--- src/rtl/mult_pkg.sv ---
// Shared types and defaults for the HI/LO multiply controller.
package mult_pkg;

  localparam int WIDTH    = 32;
  localparam int MULT_LAT = 3;

  typedef enum logic [0:0] {
    IDLE = 1'b0,
    BUSY = 1'b1
  } hilo_state_e;

  localparam logic RD_LO = 1'b0;
  localparam logic RD_HI = 1'b1;

endpackage

--- src/rtl/multiplier_pipelined.sv ---
// Unsigned WIDTH x WIDTH multiplier with STAGES enabled register stages.
module multiplier_pipelined #(
  parameter int WIDTH  = 32,
  parameter int STAGES = 2
) (
  input  logic             clk,
  input  logic             rst,
  input  logic             en_in,
  input  logic [WIDTH-1:0] A,
  input  logic [WIDTH-1:0] B,
  output logic [WIDTH-1:0] out_hi,
  output logic [WIDTH-1:0] out_lo
);

  logic [2*WIDTH-1:0] pipe_r [STAGES];
  logic [2*WIDTH-1:0] a_ext_s;
  logic [2*WIDTH-1:0] b_ext_s;

  assign a_ext_s = {{WIDTH{1'b0}}, A};
  assign b_ext_s = {{WIDTH{1'b0}}, B};

  // Product pipeline: multiply into stage 0, shift forward while enabled.
  always_ff @(posedge clk) begin
    if (rst) begin
      for (int i = 0; i < STAGES; i++) begin
        pipe_r[i] <= '0;
      end
    end else if (en_in) begin
      pipe_r[0] <= a_ext_s * b_ext_s;
      for (int i = 1; i < STAGES; i++) begin
        pipe_r[i] <= pipe_r[i-1];
      end
    end else begin
      for (int i = 0; i < STAGES; i++) begin
        pipe_r[i] <= pipe_r[i];
      end
    end
  end

  assign {out_hi, out_lo} = pipe_r[STAGES-1];

endmodule

--- src/rtl/mult_hilo_ctrl.sv ---
// MULTU/MTHI/MTLO/MFHI/MFLO controller: issues to the pipelined multiplier,
// writes the product into HI/LO after MULT_LAT edges and stalls requests meanwhile.
module mult_hilo_ctrl
  import mult_pkg::*;
#(
  parameter int WIDTH    = mult_pkg::WIDTH,
  parameter int MULT_LAT = mult_pkg::MULT_LAT
) (
  input  logic             clk,
  input  logic             rst,
  input  logic             start,
  input  logic [WIDTH-1:0] a,
  input  logic [WIDTH-1:0] b,
  input  logic             mthi,
  input  logic             mtlo,
  input  logic [WIDTH-1:0] wdata,
  input  logic             rd_req,
  input  logic             rd_sel,
  output logic [WIDTH-1:0] rd_data,
  output logic             busy,
  output logic             stall,
  output logic             done
);

  localparam int CNT_W = $clog2(MULT_LAT + 1);
  // The operand registers count as the first latency edge, so the
  // multiplier itself carries one stage fewer than MULT_LAT.
  localparam int MUL_STAGES = MULT_LAT - 1;

  hilo_state_e      state_r;
  logic [CNT_W-1:0] cnt_r;
  logic [WIDTH-1:0] hi_r;
  logic [WIDTH-1:0] lo_r;
  logic [WIDTH-1:0] a_r;
  logic [WIDTH-1:0] b_r;
  logic             busy_r;
  logic             done_r;
  logic             en_s;
  logic [WIDTH-1:0] mul_hi_s;
  logic [WIDTH-1:0] mul_lo_s;

  assign en_s = (state_r == BUSY);

  multiplier_pipelined #(
    .WIDTH  (WIDTH),
    .STAGES (MUL_STAGES)
  ) u_mul (
    .clk    (clk),
    .rst    (rst),
    .en_in  (en_s),
    .A      (a_r),
    .B      (b_r),
    .out_hi (mul_hi_s),
    .out_lo (mul_lo_s)
  );

  // Issue/writeback FSM together with its counter, operands and HI/LO.
  always_ff @(posedge clk) begin
    if (rst) begin
      state_r <= IDLE;
      cnt_r   <= '0;
      hi_r    <= '0;
      lo_r    <= '0;
      a_r     <= '0;
      b_r     <= '0;
      busy_r  <= 1'b0;
      done_r  <= 1'b0;
    end else begin
      done_r <= 1'b0;
      case (state_r)
        IDLE: begin
          if (start) begin
            a_r     <= a;
            b_r     <= b;
            cnt_r   <= CNT_W'(MULT_LAT);
            busy_r  <= 1'b1;
            state_r <= BUSY;
          end else begin
            if (mthi) begin
              hi_r <= wdata;
            end
            if (mtlo) begin
              lo_r <= wdata;
            end
          end
        end
        BUSY: begin
          if (cnt_r == CNT_W'(1)) begin
            hi_r    <= mul_hi_s;
            lo_r    <= mul_lo_s;
            cnt_r   <= '0;
            busy_r  <= 1'b0;
            done_r  <= 1'b1;
            state_r <= IDLE;
          end else begin
            cnt_r <= cnt_r - CNT_W'(1);
          end
        end
        default: begin
          state_r <= IDLE;
          cnt_r   <= '0;
          busy_r  <= 1'b0;
        end
      endcase
    end
  end

  assign busy    = busy_r;
  assign done    = done_r;
  assign stall   = busy_r & (start | mthi | mtlo | rd_req);
  assign rd_data = (rd_sel == RD_HI) ? hi_r : lo_r;

endmodule

--- config.mk ---
export PLATFORM = asap7
export DESIGN_NAME = mult_hilo_ctrl
export DESIGN_NICKNAME = d
export VERILOG_FILES = /design/src/rtl/mult_pkg.sv /design/src/rtl/multiplier_pipelined.sv /design/src/rtl/mult_hilo_ctrl.sv
export SDC_FILE = /design/constraint.sdc
export NUM_CORES = 2
export LEC_CHECK = 0
export BUFFER_PORTS_ARGS = -buffer_cell BUFx2_ASAP7_75t_R
export CORE_UTILIZATION = 45
export CORNER = WC
export DETAILED_ROUTE_END_ITERATION = 10
export GPL_ROUTABILITY_DRIVEN = 0
export HOLD_SLACK_MARGIN = 6.0
export SYNTH_ARGS = -nofsm -noshare
export SYNTH_HDL_FRONTEND = slang
export SYNTH_SLANG_ARGS = --single-unit
--- constraint.sdc ---
# times in ps, capacitances in fF
create_clock -name clk -period 3770 [get_ports clk]
set_input_delay 1131 -clock clk [delete_from_list [all_inputs] [get_ports clk]]
set_output_delay 1131 -clock clk [all_outputs]
set_load 5 [all_outputs]
# Word level (Yosys, flattened, before mapping)
# Memories as Yosys holds them, arrays and structs flattened.
# Index checks and enable logic that the tools add are counted.
# Widths: inputs -> output; s select.
[word_totals]
ram_bits = 128
ff_bits = 133
n_memories = 1
inputBits = 103
out_inout_bits = 35
wordCells = 62
[classes]
bitwise_logic = 9
multipliers = 1
n_reduce_logical = 5
n_addsub = 1
muxes = 31
n_eq_ne = 6
[memory_table]
columns = ["memory", "words", "width", "read_ports", "rd_clocked_by_memory_dff", "write_ports", "line", "source"]
rows = [
  ["u_mul.pipe_r", 2, 64, 2, 0, 2, "multiplier_pipelined.sv:15", "logic [2*WIDTH-1:0] pipe_r [STAGES];"],
]
[op_table]
columns = ["operator", "n"]
rows = [
  ["$mux 64", 4],
  ["$mux 32", 7],
  ["$pmux 32 s2", 2],
  ["$mul 32x32->64", 1],
  ["$mux 1", 13],
  ["$ne 2x2->1 const B", 4],
  ["$or 1x1->1", 7],
  ["$reduce_and 3->1", 2],
  ["$mux 2", 2],
  ["$pmux 1 s2", 2],
  ["$pmux 2 s2", 1],
  ["$reduce_and 2->1", 2],
  ["$eq 2x1->1 const B", 1],
  ["$ne 2x1->1 const B", 1],
  ["$reduce_or 2->1", 1],
  ["$sub 2x1->2 const B", 1],
  ["$and 1x1->1", 1],
  ["$not 1->1", 1],
]

# Longest topological paths before layout
[logic_depth]
ltp_word = 5
depth_mapped = 33
mapped_depth_nobuf = 27

# By module
# Synthesis repeated with hierarchy kept, for this count alone.
[hier_totals]
cells_unflattened = 6115
hier_area_um2 = 648.970
[modules_own_cells]
columns = ["mod", "n_inst", "area_each_um2", "cells_each", "seq_area_each_um2"]
rows = [
  ["multiplier_pipelined", 1, 550.949, 5322, 37.325],
  ["mult_hilo_ctrl", 1, 98.021, 793, 38.783],
]

# Least setup slack after synthesis
# Ideal clock, no wire load.
[synth_path]
kind = "input to output"
start = "input rd_sel"
end = "output rd_data[10]"
slack_ps = 1332.1
t_arrival_ps = 1306.9
path_buffers = 2
path_stages = 4
required_time_ps = 2639.0
path_cell_list = "BUFx2 > BUFx2 > NAND2x1 > OA21x2"
[synth_between]
elab_chain_len = 1
[synth_rtl]
columns = ["item", "line", "source"]
rows = [
  ["start, declared", "mult_hilo_ctrl.sv:18", "input logic rd_sel,"],
  ["$mux 32", "mult_hilo_ctrl.sv:111", "assign rd_data = (rd_sel == RD_HI) ? hi_r : lo_r;"],
  ["end, declared", "mult_hilo_ctrl.sv:19", "output logic [WIDTH-1:0] rd_data,"],
]
# No other way between the ends.

# Final worst setup path
[layout_path]
start = "input rd_sel"
end = "output rd_data[7]"
# Same word-level chain as after synthesis.

==> out/results.tsv <==
metric	value	unit
setup total negative slack	0	ps
final worst-path cycle share	0.688	
Crit Reg-Reg Startpoint	b_r[8]	
setup repair after global routing missed its margin	no	
number of synthesis warnings	1	
length in cells of the worst reg-to-reg path	26	
die width	40.0	µm
clock sinks	261	
ratio of cells with drive above 1 in the final layout	0.218	
via/cell ratio	6.96	
synthesized area per cell	0.108	µm²
clock root cell	BUFx8_ASAP7_75t_R	
Layout Nets	6774	
maximum number of pins on one net before global-route repair	92	
worst setup slack for register-to-register paths	1988	ps
Critical Path AT	1462	ps
cell with the most instances after synthesis	INVx1_ASAP7_75t_R	
cell types occupying the most area after synthesis	FAx1_ASAP7_75t_R, NOR2x1_ASAP7_75t_R, DFFHQNx1_ASAP7_75t_R	
fraction of synthesized cell area taken by the top area cell type	0.277	
worst-case hold slack	84.9	ps
result of the run	complete, no violations	
number of standard cells in the final layout excluding fillers	6151	
iteration-0 DRC count of the detailed router	958	
global-route wire length before repair	22200	µm
Die Span Y	40.0	µm
min-delay worst type	reg2reg	
endpoint of the most critical register-to-register path	u_mul.pipe_r[0][61]	
clock tree from TritonCTS	built	
CTS resizes	0	
endpoint class of the critical path	output pin	
post-layout utilization of the core	0.453	
maximum clock skew at final layout	18.7	ps
VDD IR max	0.990	mV
DIE AREA	1600	µm²
area of placed instances	642	µm²
Req. time, crit path	2639	ps
hold wc startpoint	lo_r[13]	
routed length per instance	2.24	µm
H-Tree Depth	1	
power density of the placed cells	935	nW/µm²
number of instances in the synthesized netlist	6056	
post-synthesis instance area	651	µm²
setup violation total in the final timing report	0	
maximum achievable frequency	386	MHz
number of I/O port buffers	137	
antenna fix cells	0	
number of max-cap violations	0	
category of the critical setup timing path	in2out	
Inserted Clock Buffers	19	
async set-reset flop share out of synthesis	0	
number of top-level pins	138	
final hold violation count	0	
leakage power total	7.31	µW
Filler Cells Inserted	7743	
finished layout cell area	650	µm²
most instantiated cells after synthesis	INVx1_ASAP7_75t_R, NOR2x1_ASAP7_75t_R, FAx1_ASAP7_75t_R, BUFx2_ASAP7_75t_R, NAND2x1_ASAP7_75t_R	
Final Routed Wirelength	13800	µm
Core Rows	140	
synthesized net count	7042	
number of pins exceeding their max-slew limit in the final report	0	
Tmin final	2593	ps
total routing usage reported by global routing	0.105	
Crit Path Max Fanout	36	
Worst-Margin Slew	276	ps
vias in the first global route	41400	
signed area change from the synthesized netlist to the final layout	-0.128	%
Starting Density	0.454	
Yosys top cell by area	FAx1_ASAP7_75t_R	
Startpoint Class	primary input	
proportion of synthesized chip area in sequential cells	0.117	
maximum buffer depth of the clock tree	3	
CORE AREA	1430	µm²
HPWL after DPL	11400	µm
post-synthesis cell type count	40	
overflow left after global routing	0	
latest clock arrival within the worst-skew pair	144	ps
drc violations	0	
vias after detailed routing	42800	
Worst Hold End	lo_r[13]	
top_reg_cell synth	DFFHQNx1_ASAP7_75t_R	
Setup Fix Bufs, Post-CTS	0	
Initial DRT Pass Iterations	6	
Hold Buf Count CTS	0	
Relative slew margins	0.137	
clock-pin slew reported for the worst setup and hold paths after clock tree synthesis	23	ps
number of placed cells counting well taps	6116	
Worst Hold Depth	1	
flop and latch count out of synthesis	261	
Final ANT Viol Nets	0	
report_power, final:
group | leakage (µW) | switching, µW | total [µW] | internal, µW
clock | 0.158 | 28.5 | 57.6 | 28.9
sequential | 0.752 | 13.1 | 92.7 | 78.8
combinational | 6.40 | 258 | 458 | 194
per-layer routing:
metal	routed length [µm]	track usage	vias to the layer above
M1	-	-	15000
M2	5480	0.272	25400
M3	6830	0.214	2379
M4	1330	0.0202	104
M5	131	0.00660	2
M6	1	0	0
M7	0	0	-
through the flow:
step	total power [µW]	worst slack [ps]
finish	608	1177
global route	635	1163
CTS	610	1177
detailed placement	553	1178
global placement	551	1188
floorplan	497	1332
critical path, cell delays in order:
cell and delay [ps]:
BUFx3_ASAP7_75t_R 65, BUFx2_ASAP7_75t_R 139, OA21x2_ASAP7_75t_R 70, BUFx2_ASAP7_75t_R 44
area by class of cell:
cell class	count	area, µm²	share of cell area
multi-input combinational	3589	464	0.713
sequential	261	77.1	0.119
inverter	1695	74.2	0.114
timing repair buffer	222	16.8	0.0259
tap	351	10.2	0.0157
clock buffer	24	6.24	0.00960
clock inverter	9	2.22	0.00341
logic make-up (layout without fill, tap and decap cells):
family | Yosys count | count (layout) | share of synthesized area
adders and majority gates | 946 | 946 | 0.289
xor gates and xnor gates | 296 | 296 | 0.0730
AOI/OAI and AO/OA | 614 | 614 | 0.114
and+or+nand+nor | 1733 | 1733 | 0.236
DFF | 261 | 261 | 0.117
buffers and inverters | 2206 | 1950 | 0.171
sequential cells by signal (all words and copies together) (netlist names):
name	cells
busy	1
cnt_r	2
u_mul.pipe_r	128
done	1
b_r	32
en_s	1
hi_r	32
lo_r	32
a_r	32
worst max path at each step:
stage	endpoint	startpoint	cells past startpoint	slack (ps)
finish	rd_data[7]	rd_sel	4	1177
floorplan	rd_data[10]	rd_sel	4	1332
global route	rd_data[8]	rd_sel	5	1163
CTS	rd_data[7]	rd_sel	4	1177
detailed placement	rd_data[7]	rd_sel	4	1178
global placement	rd_data[3]	rd_sel	4	1188
cell usage in the layout (no fill, tap or decap), drive strengths merged, types with 9 or more instances in the layout:
| master | synthesis | layout |
|---|---|---|
| AND2 | 94 | 94 |
| AO221 | 9 | 9 |
| MAJ | 63 | 63 |
| AO32 | 11 | 11 |
| NOR3 | 9 | 9 |
| AO21 | 80 | 80 |
| BUF | 511 | 246 |
| INV | 1695 | 1699 |
| OR3 | 89 | 89 |
| XNOR2 | 174 | 174 |
| NAND2 | 262 | 262 |
| AND3 | 45 | 45 |
| OAI21 | 33 | 33 |
| XOR2 | 122 | 122 |
| AO22 | 37 | 37 |
| FA | 883 | 883 |
| AOI21 | 30 | 30 |
| NOR2 | 1042 | 1042 |
| AOI211 | 70 | 70 |
| OR4 | 17 | 17 |
| OA21 | 106 | 106 |
| OA211 | 216 | 216 |
| OR2 | 154 | 154 |
| DFFHQN | 261 | 261 |
Note: power is estimated with default switching activity, not from simulation.
